<file path="src/rtl/mem_stage_lsu.sv">
// mem_stage_lsu
//
// MEM-stage load/store unit sitting directly after the EX/MEM pipeline
// register. It accepts one instruction at a time, aligns store data and byte
// strobes onto the 32-bit word lanes, issues a single request on the
// valid/ready data-memory port and waits for the response. Loads are then
// sign- or zero-extended. The finished instruction is offered to the MEM/WB
// register on a valid/ready handshake.
//
// Ports
//   clk, resetn        clock, synchronous active-low reset
//   in_valid/in_ready  EX/MEM handshake (in_ready drives EX/MEM Mready)
//   in_*               control bits, store mask, load opcode, store data,
//                      passthrough fields; in_alu_result is the address
//   mem_req_*          data-memory request (word-aligned address, lane-shifted
//                      data and strobes), held stable until mem_req_ready
//   mem_resp_*         read data or write acknowledge
//   out_valid/out_ready MEM/WB handshake
//   out_*              passthrough fields, extended load data, misaligned flag
module mem_stage_lsu #(
  parameter int DATA_W    = 32,
  parameter int REG_W     = 5,
  parameter int ROPCODE_W = 3,
  parameter int RSRC_W    = 2,
  parameter int WMASK_W   = 4
) (
  input  logic                 clk,
  input  logic                 resetn,

  input  logic                 in_valid,
  output logic                 in_ready,
  input  logic                 in_regwrite,
  input  logic                 in_memread,
  input  logic                 in_memwrite,
  input  logic                 in_csrwrite,
  input  logic [WMASK_W-1:0]   in_wmask,
  input  logic [ROPCODE_W-1:0] in_ropcode,
  input  logic [RSRC_W-1:0]    in_result_src,
  input  logic [DATA_W-1:0]    in_wdata,
  input  logic [DATA_W-1:0]    in_pcplus4,
  input  logic [DATA_W-1:0]    in_csrread,
  input  logic [DATA_W-1:0]    in_alu_result,
  input  logic [REG_W-1:0]     in_rd,

  output logic                 mem_req_valid,
  input  logic                 mem_req_ready,
  output logic                 mem_req_we,
  output logic [DATA_W-1:0]    mem_req_addr,
  output logic [DATA_W-1:0]    mem_req_wdata,
  output logic [WMASK_W-1:0]   mem_req_wstrb,
  input  logic                 mem_resp_valid,
  input  logic [DATA_W-1:0]    mem_resp_rdata,

  output logic                 out_valid,
  input  logic                 out_ready,
  output logic                 out_regwrite,
  output logic                 out_csrwrite,
  output logic [RSRC_W-1:0]    out_result_src,
  output logic [DATA_W-1:0]    out_alu_result,
  output logic [DATA_W-1:0]    out_pcplus4,
  output logic [DATA_W-1:0]    out_csrread,
  output logic [DATA_W-1:0]    out_load_data,
  output logic [REG_W-1:0]     out_rd,
  output logic                 out_misaligned
);

  typedef enum logic [1:0] {
    IDLE = 2'd0,
    REQ  = 2'd1,
    WAIT = 2'd2,
    DONE = 2'd3
  } state_t;

  localparam logic [ROPCODE_W-1:0] OP_LB  = ROPCODE_W'(0);
  localparam logic [ROPCODE_W-1:0] OP_LH  = ROPCODE_W'(1);
  localparam logic [ROPCODE_W-1:0] OP_LW  = ROPCODE_W'(2);
  localparam logic [ROPCODE_W-1:0] OP_LBU = ROPCODE_W'(4);
  localparam logic [ROPCODE_W-1:0] OP_LHU = ROPCODE_W'(5);

  localparam logic [WMASK_W-1:0] MASK_HALF = WMASK_W'(4'h3);
  localparam logic [WMASK_W-1:0] MASK_WORD = WMASK_W'(4'hF);

  state_t state_q, state_d;

  logic                 regwrite_q,   regwrite_d;
  logic                 csrwrite_q,   csrwrite_d;
  logic                 memread_q,    memread_d;
  logic                 misaligned_q, misaligned_d;
  logic [ROPCODE_W-1:0] ropcode_q,    ropcode_d;
  logic [RSRC_W-1:0]    result_src_q, result_src_d;
  logic [DATA_W-1:0]    alu_q,        alu_d;
  logic [DATA_W-1:0]    pcplus4_q,    pcplus4_d;
  logic [DATA_W-1:0]    csrread_q,    csrread_d;
  logic [REG_W-1:0]     rd_q,         rd_d;
  logic [DATA_W-1:0]    load_data_q,  load_data_d;

  logic                 req_valid_q,  req_valid_d;
  logic                 req_we_q,     req_we_d;
  logic [DATA_W-1:0]    req_addr_q,   req_addr_d;
  logic [DATA_W-1:0]    req_wdata_q,  req_wdata_d;
  logic [WMASK_W-1:0]   req_wstrb_q,  req_wstrb_d;

  logic                 out_valid_q,  out_valid_d;

  // Alignment checks on the incoming instruction. Load width comes from the
  // opcode, store width from the unshifted byte mask.
  logic [1:0] sh_in;
  logic       half_ld, word_ld, half_st, word_st;
  logic       misaligned_in;

  always_comb begin
    sh_in   = in_alu_result[1:0];
    half_ld = (in_ropcode == OP_LH) || (in_ropcode == OP_LHU);
    word_ld = (in_ropcode == OP_LW);
    half_st = (in_wmask == MASK_HALF);
    word_st = (in_wmask == MASK_WORD);
    misaligned_in =
      (in_memread  && ((half_ld && sh_in[0]) || (word_ld && (sh_in != 2'b00)))) ||
      (in_memwrite && ((half_st && sh_in[0]) || (word_st && (sh_in != 2'b00))));
  end

  // Load extraction: shift the addressed byte/half down to lane 0, then
  // extend according to the captured opcode. Unknown opcodes behave as LBU.
  logic [DATA_W-1:0] rshift;
  logic [DATA_W-1:0] load_ext;

  always_comb begin
    rshift = mem_resp_rdata >> {alu_q[1:0], 3'b000};
    unique case (ropcode_q)
      OP_LB:   load_ext = {{(DATA_W-8){rshift[7]}}, rshift[7:0]};
      OP_LH:   load_ext = {{(DATA_W-16){rshift[15]}}, rshift[15:0]};
      OP_LW:   load_ext = rshift;
      OP_LBU:  load_ext = {{(DATA_W-8){1'b0}}, rshift[7:0]};
      OP_LHU:  load_ext = {{(DATA_W-16){1'b0}}, rshift[15:0]};
      default: load_ext = {{(DATA_W-8){1'b0}}, rshift[7:0]};
    endcase
  end

  // Next-state logic. Request fields are loaded at capture time and cleared
  // once the memory takes them, so they read as zero outside REQ.
  always_comb begin
    state_d      = state_q;
    regwrite_d   = regwrite_q;
    csrwrite_d   = csrwrite_q;
    memread_d    = memread_q;
    misaligned_d = misaligned_q;
    ropcode_d    = ropcode_q;
    result_src_d = result_src_q;
    alu_d        = alu_q;
    pcplus4_d    = pcplus4_q;
    csrread_d    = csrread_q;
    rd_d         = rd_q;
    load_data_d  = load_data_q;
    req_valid_d  = req_valid_q;
    req_we_d     = req_we_q;
    req_addr_d   = req_addr_q;
    req_wdata_d  = req_wdata_q;
    req_wstrb_d  = req_wstrb_q;
    out_valid_d  = out_valid_q;

    unique case (state_q)
      IDLE: begin
        if (in_valid) begin
          // Misaligned accesses never reach memory and must not write back.
          regwrite_d   = in_regwrite & ~misaligned_in;
          csrwrite_d   = in_csrwrite & ~misaligned_in;
          memread_d    = in_memread;
          misaligned_d = misaligned_in;
          ropcode_d    = in_ropcode;
          result_src_d = in_result_src;
          alu_d        = in_alu_result;
          pcplus4_d    = in_pcplus4;
          csrread_d    = in_csrread;
          rd_d         = in_rd;
          load_data_d  = '0;
          if (misaligned_in) begin
            state_d     = DONE;
            out_valid_d = 1'b1;
          end else if (in_memread || in_memwrite) begin
            state_d     = REQ;
            req_valid_d = 1'b1;
            req_we_d    = in_memwrite;
            req_addr_d  = {in_alu_result[DATA_W-1:2], 2'b00};
            req_wdata_d = in_memwrite ? (in_wdata << {sh_in, 3'b000}) : '0;
            req_wstrb_d = in_memwrite ? WMASK_W'(in_wmask << sh_in) : '0;
          end else begin
            state_d     = DONE;
            out_valid_d = 1'b1;
          end
        end
      end
      REQ: begin
        if (mem_req_ready) begin
          state_d     = WAIT;
          req_valid_d = 1'b0;
          req_we_d    = 1'b0;
          req_addr_d  = '0;
          req_wdata_d = '0;
          req_wstrb_d = '0;
        end
      end
      WAIT: begin
        // Stores wait here too; their response is only an acknowledge.
        if (mem_resp_valid) begin
          if (memread_q) begin
            load_data_d = load_ext;
          end
          state_d     = DONE;
          out_valid_d = 1'b1;
        end
      end
      DONE: begin
        if (out_ready) begin
          state_d     = IDLE;
          out_valid_d = 1'b0;
        end
      end
      default: state_d = IDLE;
    endcase
  end

  // State and output registers. Reset abandons any outstanding request; a
  // late response then lands in IDLE and is ignored.
  always_ff @(posedge clk) begin
    if (!resetn) begin
      state_q      <= IDLE;
      regwrite_q   <= 1'b0;
      csrwrite_q   <= 1'b0;
      memread_q    <= 1'b0;
      misaligned_q <= 1'b0;
      ropcode_q    <= '0;
      result_src_q <= '0;
      alu_q        <= '0;
      pcplus4_q    <= '0;
      csrread_q    <= '0;
      rd_q         <= '0;
      load_data_q  <= '0;
      req_valid_q  <= 1'b0;
      req_we_q     <= 1'b0;
      req_addr_q   <= '0;
      req_wdata_q  <= '0;
      req_wstrb_q  <= '0;
      out_valid_q  <= 1'b0;
    end else begin
      state_q      <= state_d;
      regwrite_q   <= regwrite_d;
      csrwrite_q   <= csrwrite_d;
      memread_q    <= memread_d;
      misaligned_q <= misaligned_d;
      ropcode_q    <= ropcode_d;
      result_src_q <= result_src_d;
      alu_q        <= alu_d;
      pcplus4_q    <= pcplus4_d;
      csrread_q    <= csrread_d;
      rd_q         <= rd_d;
      load_data_q  <= load_data_d;
      req_valid_q  <= req_valid_d;
      req_we_q     <= req_we_d;
      req_addr_q   <= req_addr_d;
      req_wdata_q  <= req_wdata_d;
      req_wstrb_q  <= req_wstrb_d;
      out_valid_q  <= out_valid_d;
    end
  end

  assign in_ready       = (state_q == IDLE);

  assign mem_req_valid  = req_valid_q;
  assign mem_req_we     = req_we_q;
  assign mem_req_addr   = req_addr_q;
  assign mem_req_wdata  = req_wdata_q;
  assign mem_req_wstrb  = req_wstrb_q;

  assign out_valid      = out_valid_q;
  assign out_regwrite   = regwrite_q;
  assign out_csrwrite   = csrwrite_q;
  assign out_result_src = result_src_q;
  assign out_alu_result = alu_q;
  assign out_pcplus4    = pcplus4_q;
  assign out_csrread    = csrread_q;
  assign out_load_data  = load_data_q;
  assign out_rd         = rd_q;
  assign out_misaligned = misaligned_q;

endmodule

</file>
<file path="config.mk">
export PLATFORM = ihp-sg13g2
export DESIGN_NAME = mem_stage_lsu
export DESIGN_NICKNAME = d
export VERILOG_FILES = /design/src/rtl/mem_stage_lsu.sv
export SDC_FILE = /design/constraint.sdc
export NUM_CORES = 1
export LEC_CHECK = 0
export ABC_AREA = 1
export BUFFER_PORTS_ARGS = -buffer_cell sg13g2_buf_2
export CORE_ASPECT_RATIO = 0.8
export CORE_MARGIN = 30
export CORE_UTILIZATION = 47
export DETAILED_ROUTE_END_ITERATION = 7
export PLACE_DENSITY = 0.74
export SYNTH_ARGS = -nofsm -noshare
export SYNTH_HDL_FRONTEND = slang
export SYNTH_SLANG_ARGS = --single-unit
</file>
<file path="constraint.sdc">
create_clock -name clk -period 1.24 [get_ports clk]
set_clock_uncertainty 0.15 [all_clocks]
set_input_delay 0.062 -clock clk [delete_from_list [all_inputs] [get_ports clk]]
set_output_delay 0.062 -clock clk [all_outputs]
set_load 0.05 [all_outputs]
</file>
==> results of run 1 <==
-- timing repair --
item / in CTS / in global routing
endpoints found under the setup margin: 176 / 186
hold endpoints to repair: 182 / 0
pin swaps: 14 / 59
resized for setup: 74 / 97
setup buffers: 23 / 18
hold buffers: 169 / 0
-- cell usage in the layout (no fill, tap or decap) --
cell and n:
buf_2 430, tiehi 213, dfrbpq_1 209, a21oi_1 184, dlygate4sd3_1 169, o21ai_1 157
inv_1 151, nand2_1 141, nand3_1 130, buf_1 126, nand2_2 49, buf_8 46
nand2b_1 43, buf_16 43, nor2b_1 33, buf_4 30, a21oi_2 18, nor2_1 18
mux2_1 15, nor2_2 11, nand3b_1 10, a22oi_1 5, inv_4 4, nor2b_2 4
nor3_1 4, dfrbpq_2 4, nor3_2 3, inv_2 2, and3_1 2, tielo 2
inv_8 1, and2_2 1, nand2b_2 1, a21o_1 1, nand4_1 1
-- cell families (layout without fill, tap and decap cells) --
| logic type | Yosys count | after routing | share of synthesized area, % |
|---|---|---|---|
| AND/OR/NAND/NOR | 451 | 451 | 19.5 |
| buffers and inverters | 269 | 1002 | 10.1 |
| AO/OA/AOI/OAI | 365 | 365 | 16.7 |
| flip-flops | 213 | 213 | 52.3 |
| multiplexers | 15 | 15 | 1.36 |
| other | 2 | 215 | 0.0728 |
-- through the flow --
stage                     worst slack (ns)  area (um2)  cells  util (%)  hold WS, ns
final                              -0.0789       31600   2261      75.8       0.0152
after CTS                          -0.0446       30700   2248      73.7     0.000178
after detailed placement            -0.216       26100   2023      62.5        0.109
after floorplan                     -0.202       21700   1528         -       0.0236
after global routing                -0.120       31600   2261      75.8       0.0142
after global placement              -0.221       26100   2023      62.5        0.105
-- report_power, final --
part           switching (mW)  internal [mW]
sequential              0.452           10.9
clock                    2.01           3.62
combinational            4.97           3.39
-- layout make-up --
cell class / count / area (um2)
multi-input cells: 831 / 7690
tie cells: 215 / 1560
repair buffers: 810 / 9630
fillers: 1688 / 10100
inverters: 158 / 898
clock buffers: 34 / 1410
flip-flops and latches: 213 / 10400
-- how the worst min path moves through the flow --
stage / endpoint / slack [ns] / startpoint
after floorplan: ropcode_q[2]$_SDFFE_PN0P_ / 0.02 / in_ropcode[2]
after global placement: out_csrwrite$_SDFFE_PN0P_ / 0.11 / in_csrwrite
after detailed placement: out_csrwrite$_SDFFE_PN0P_ / 0.11 / in_csrwrite
after CTS: out_load_data[4]$_SDFFE_PN0P_ / 0.0002 / mem_resp_rdata[20]
after global routing: out_load_data[4]$_SDFFE_PN0P_ / 0.01 / mem_resp_rdata[20]
final: out_load_data[4]$_SDFFE_PN0P_ / 0.02 / mem_resp_rdata[20]
-- metal layers --
metal | part of all wire, % | routed length, um
Metal2 | 52 | 35200
Metal3 | 43 | 28700
Metal4 | 5.2 | 3490
Metal5 | 0 | 0
-- state kept, by name, indices dropped and copies added, names as in the netlist --
signal	cells
mem_req_wdata	32
out_alu_result	32
out_csrread	32
out_load_data	32
out_pcplus4	32
mem_req_addr	30
out_rd	5
mem_req_wstrb	4
ropcode_q	3
out_result_src	2
state_q	2
mem_req_valid	1
mem_req_we	1
memread_q	1
out_csrwrite	1
out_misaligned	1
out_regwrite	1
out_valid	1
-- worst register-to-register path, stage delays in order, from the launching register on --
cell      delay, ns
dfrbpq_2       0.23
inv_8          0.04
o21ai_1        0.14
nand2_1        0.12
nand3_1        0.08
buf_4          0.12
buf_8          0.08
nand3_1        0.10
nand2_2        0.06
a21oi_2        0.07
==> summary.md, run 1 <==
| Metric | Value |
|---|---|
| Reg-to-reg critical path endpoint | `out_load_data[30]$_SDFFE_PN0P_` |
| Worst-path clk slew | `roughly 0.030 ns` |
| CP Capture Point | `out_load_data[30]$_SDFFE_PN0P_` |
| Cell taking the most area after synthesis | `dfrbpq_1` |
| Total Nets Final | `2445` |
| P&R area growth vs syn | `58.6%` |
| Power Density | `801 mW/mm2` |
| Worst slew pin tran | `between 0.3 and 0.4 ns` |
| Lkg Pwr | `937 nW` |
| CTS root buffer | `buf_8` |
| WP depth | `9` |
| Worst min path class | `in -> reg` |
| Final hold vios | `0` |
| Cell Area, Synth | `0.0199 mm2` |
| Setup TNS | `-1.86 ns` |
| Port-buffer cells | `roughly 390` |
| Max-cap violations | `0` |
| First-pass GRT wire length | `94.9 mm` |
| CP max FO | `7` |
| Status | `complete, but fails checks` |
| Cell class contributing the biggest share of worst-path delay | `simple AND/OR/NAND/NOR gates` |
| Relative slew slack | `84.9%` |
| ANT cells | `0` |
| Num rows | `48` |
| Crit path launch type | `flop` |
| Crit path launch | `out_alu_result[0]$_SDFFE_PN0P_` |
| R2R cell count | `9` |
| Metal2 usage | `29.8%` |
| Tap Cells | `0` |
| Clock Path Buffers | `3` |
| # IOs | `394` |
| WP data arrival | `roughly 1.3 ns` |
| TritonCTS Buffers | `32` |
| Core Area | `between 0.04 and 0.05 mm2` |
| DPL Wire Length | `~50 mm` |
| Failing checks | `setup timing` |
| Yosys warning count | `1` |
| Initial antenna violation count | `0` |
| Worst vdd ir | `12.0 mV` |
| Worst-Skew Late Latency | `0.30 ns` |
| Vias in the first global route | `12400` |
| Final setup viols | `65` |
| Avg WL per Cell | `29.8 um` |
| CP Cell Sequence | `inv_8, o21ai_1, nand2_1, nand3_1, buf_4, buf_8, nand3_1, nand2_2, a21oi_2` |
| Total power | `25.4 mW` |
| Post-synth top area share | `52.3%` |
| Routed vias | `12600` |
| Final min period | `~1.3 ns` |
| Most frequent cell after synthesis | `dfrbpq_1` |
| Detailed Routing Iterations Pass 1 | `5` |
| Die height | `around 240 um` |
| DR vias/cell | `between 5 and 6` |
| Tcrit/Tclk final | `106%` |
| Congestion Overflow GR | `0` |
| Max stage delay cell, worst path | `dfrbpq_2` |
| WP data required | `1.26 ns` |
| Die area | `0.0709 mm2` |
| Top cells by count, synth | `dfrbpq_1 (213), a21oi_1 (202), nand2_1 (159), o21ai_1 (157), inv_1 (153)` |
| Initial Util | `47.8%` |
| Share of layout cells above drive strength 1 | `between 20% and 30%` |
| Initial DRC count | `883` |
| Largest net degree at the start of global routing | `9` |
| Main synth FF type | `dfrbpq_1` |
| Die Width | `290 um` |
| CTS tree | `done` |
| Number of distinct library cells after synthesis | `29` |
| Final wirelength | `67.4 mm` |
| Worst Setup Path Type | `reg -> reg` |
| Fmax | `~760 MHz` |
| Synth area leaders | `dfrbpq_1 (52%), a21oi_1 (9.2%), o21ai_1 (7.1%), nand3_1 (5.9%), nand2_1 (5.8%)` |
| Unrepaired setup endpoints after global routing | `yes` |
| Clock Sinks | `213` |
| Register area share after synthesis | `52.3%` |
| Worst hold stages | `6` |
| Synth Instances | `1315` |
| Fin. max-slew vios | `0` |
| R2r startpoint | `out_alu_result[0]$_SDFFE_PN0P_` |
| Routing usage on Metal4 | `0.539%` |
| Metal3 Track Usage GR | `18.1%` |
| Crit end category | `flop` |
| Avg Inst Size Synth | `15.2 um2` |
| Most used routing layer in global routing | `Metal2` |
| Final GP Congestion | `between 0.6 and 0.7` |
| DRC errors left | `0` |
| Worst path bufs/invs | `3` |
| Yosys reg bits | `213` |
| All-Layer GR Usage | `11.7%` |
| Flop2flop setup slack | `-0.08 ns` |
| H-tree Lvls | `2` |
| Pins over their fanout limit | `0` |
| Final WS setup | `-0.0789 ns` |
| Number of nets with antenna violations after routing | `0` |
| Crit path largest cell delay | `0.23 ns` |
| Most used cell, CP | `nand3_1` |
Power figures use the tool's default switching activity.
==> inputs of run 2 (changes only) <==
CELL_PAD_IN_SITES_DETAIL_PLACEMENT = 2   (was default)
CELL_PAD_IN_SITES_GLOBAL_PLACEMENT = 2   (was default)
CORE_UTILIZATION = 29   (was 47)
==> run 2 against run 1 <==
Compared with the run above:
- the flow finishes with violations (hold timing, setup timing)
- combinational power increased by 22%
- die area rose by 47%
- power is 9.6% higher
- sequential share of layout area is 1.9 points lower
- via count down 1.4%
- first-iteration DRC count down 39%
- non-clock buffer count grew 45
- register-to-register slack got worse by 0.07 ns
- hold slack got worse by 0.033 ns
- flip-flop and latch count unchanged
- fmax fell by 5.2%
- critical path depth fell by 1
- critical endpoint is now out_load_data[11]$_SDFFE_PN0P_
==> summary.md, run 2 (synthesized netlist as in run 1, its figures left out) <==
| Metric | Value |
|---|---|
| Status | `complete, but fails checks` |
| Failing checks | `hold timing, setup timing` |
| Placed cell area | `approximately 0.027 mm2` |
| Die height | `295 um` |
| Cell class contributing the biggest share of worst-path delay | `buffers and inverters` |
| CTS tree | `done` |
| Unrepaired setup endpoints after global routing | `yes` |
| ANT cells | `0` |
| Clock Path Buffers | `3` |
| Port-buffer cells | `391` |
| R2R cell count | `8` |
| Power Density | `829 mW/mm2` |
| All-Layer GR Usage | `9.60%` |
| Crit end category | `flop` |
| DPL Wire Length | `~59 mm` |
| Worst hold stages | `4` |
| Final hold vios | `1` |
| Congestion Overflow GR | `0` |
| Tap Cells | `0` |
| Initial Util | `about 30%` |
| Relative slew slack | `just over 90%` |
| Most frequent cells in the layout | `buf_2 (438), tiehi (213), dfrbpq_1 (209)` |
| WP data required | `1.23 ns` |
| DRC errors left | `0` |
| Worst slew pin tran | `0.221 ns` |
| WP data arrival | `1.38 ns` |
| DR vias/cell | `roughly 5.4` |
| First-pass GRT wire length | `113 mm` |
| Core Util, Final | `49.7%` |
| Routed vias | `12400` |
| Final min period | `around 1.4 ns` |
| Setup TNS | `-4.80 ns` |
| TritonCTS Buffers | `32` |
| Worst-Skew Late Latency | `around 0.26 ns` |
| Fmax | `719 MHz` |
| P&R area growth vs syn | `68.1%` |
| Initial antenna violation count | `0` |
| Avg WL per Cell | `around 36 um` |
| Tcrit/Tclk final | `112%` |
| Fin. max-slew vios | `0` |
| Max stage delay cell, worst path | `nand3_1` |
| Worst Setup Path Type | `reg -> reg` |
| Metal4 WL post-DR | `1.07 mm` |
| Final Non-Filler Cells | `2306` |
| Final setup viols | `about 110` |
| Worst vdd ir | `13.5 mV` |
| Crit path largest cell delay | `about 0.22 ns` |
| Die Width | `353 um` |
| Fin area | `roughly 0.034 mm2` |
| Total Nets Final | `between 2000 and 2500` |
| Worst-path clk slew | `about 0.03 ns` |
| Clock Sinks | `213` |
| Largest net degree at the start of global routing | `9` |
| Core Area | `between 0.06 and 0.07 mm2` |
| Detailed Routing Iterations Pass 1 | `4` |
| Initial DRC count | `541` |
| Worst min path class | `in -> reg` |
| Total power | `27.8 mW` |
| Pins over their fanout limit | `0` |
| Lkg Pwr | `2380 nW` |
| WP depth | `8` |
| Crit path launch type | `flop` |
| Final wirelength | `83.7 mm` |
| Max-cap violations | `0` |
| Die area | `approximately 0.10 mm2` |
| Commonest non-fill, non-tap cell in the layout | `buf_2` |
| Share of layout cells above drive strength 1 | `a little under a third` |
| CTS root buffer | `buf_16` |
| Highest metal used | `Metal4` |
| Number of cells after detailed placement | `2069` |
| CP max FO | `8` |
| Final WS setup | `-0.151 ns` |
| # IOs | `around 390` |
| Num rows | `61` |
| Metal3 wire length | `35.8 mm` |
| Number of nets with antenna violations after routing | `0` |
| CP Cell Sequence | `buf_8, o21ai_1, nand3_1, buf_8, buf_8, o21ai_1, nand2_2, a21oi_2` |
| Vias in the first global route | `13400` |
| Final GP Congestion | `just over 0.6` |
| Most used cell, CP | `buf_8` |
| Post-Place Setup Slack | `-0.249 ns` |
| H-tree Lvls | `2` |
| Worst path bufs/invs | `3` |
| Metal2 WL | `46.9 mm` |
| Hold slack final | `-0.0182 ns` |
run 2: changes by cell type in the layout (fill, tap and decap cells not counted), moves of 18 or more:
cell           previous run  this run
dlygate4sd3_1           169       142
buf_8                    46        67
a21oi_1                 184       166
buf_1                   126       144
buf_16                   43        79
a21oi_2                  18        36
run 2: report_power, final:
group | internal (mW) | switching [mW]
Clock | 3.93 | 2.25
Combinational | 4.65 | 5.56
Sequential | 10.9 | 0.487
Total | 19.5 | 8.30
run 2: worst register-to-register path: stages (launching register included):
cell	delay, ns
dfrbpq_2	0.21
buf_8	0.10
o21ai_1	0.14
nand3_1	0.22
buf_8	0.15
buf_8	0.08
o21ai_1	0.05
nand2_2	0.09
a21oi_2	0.08
run 2: area by class of cell:
type / count / area, um2
flip-flops and latches: 213 / 10400
tie cells: 215 / 1560
clock buffers: 34 / 1520
fillers: 4277 / 34000
repair buffers: 855 / 11300
inverters: 158 / 905
multi-input cells: 831 / 7850
run 2: final timing paths:
path	from	to	slack [ns]
worst min register to register	out_csrread[26]$_SDFFE_PN0P_	out_csrread[26]$_SDFFE_PN0P_	0.13
worst max-delay path	out_alu_result[0]$_SDFFE_PN0P_	out_load_data[11]$_SDFFE_PN0P_	-0.15
worst min-delay path	resetn	out_alu_result[26]$_SDFFE_PN0P_	-0.02
worst max register to register	out_alu_result[0]$_SDFFE_PN0P_	out_load_data[11]$_SDFFE_PN0P_	-0.15
run 2: metal layers:
metal / vias up / track usage (%)
Metal2: 5977 / 24.0
Metal4: 0 / 0.0493
Metal5: - / 0
Metal1: 6262 / -
Metal3: 141 / 15.3
run 2: repair_timing:
action / 4_1_cts / 5_1_grt
endpoints found under the hold margin: 161 / 0
setup endpoints to repair: 176 / 188
pin swaps: 32 / 90
gates cloned: 0 / 0
setup buffers: 24 / 47
hold buffers: 143 / 0
resized for setup: 91 / 199
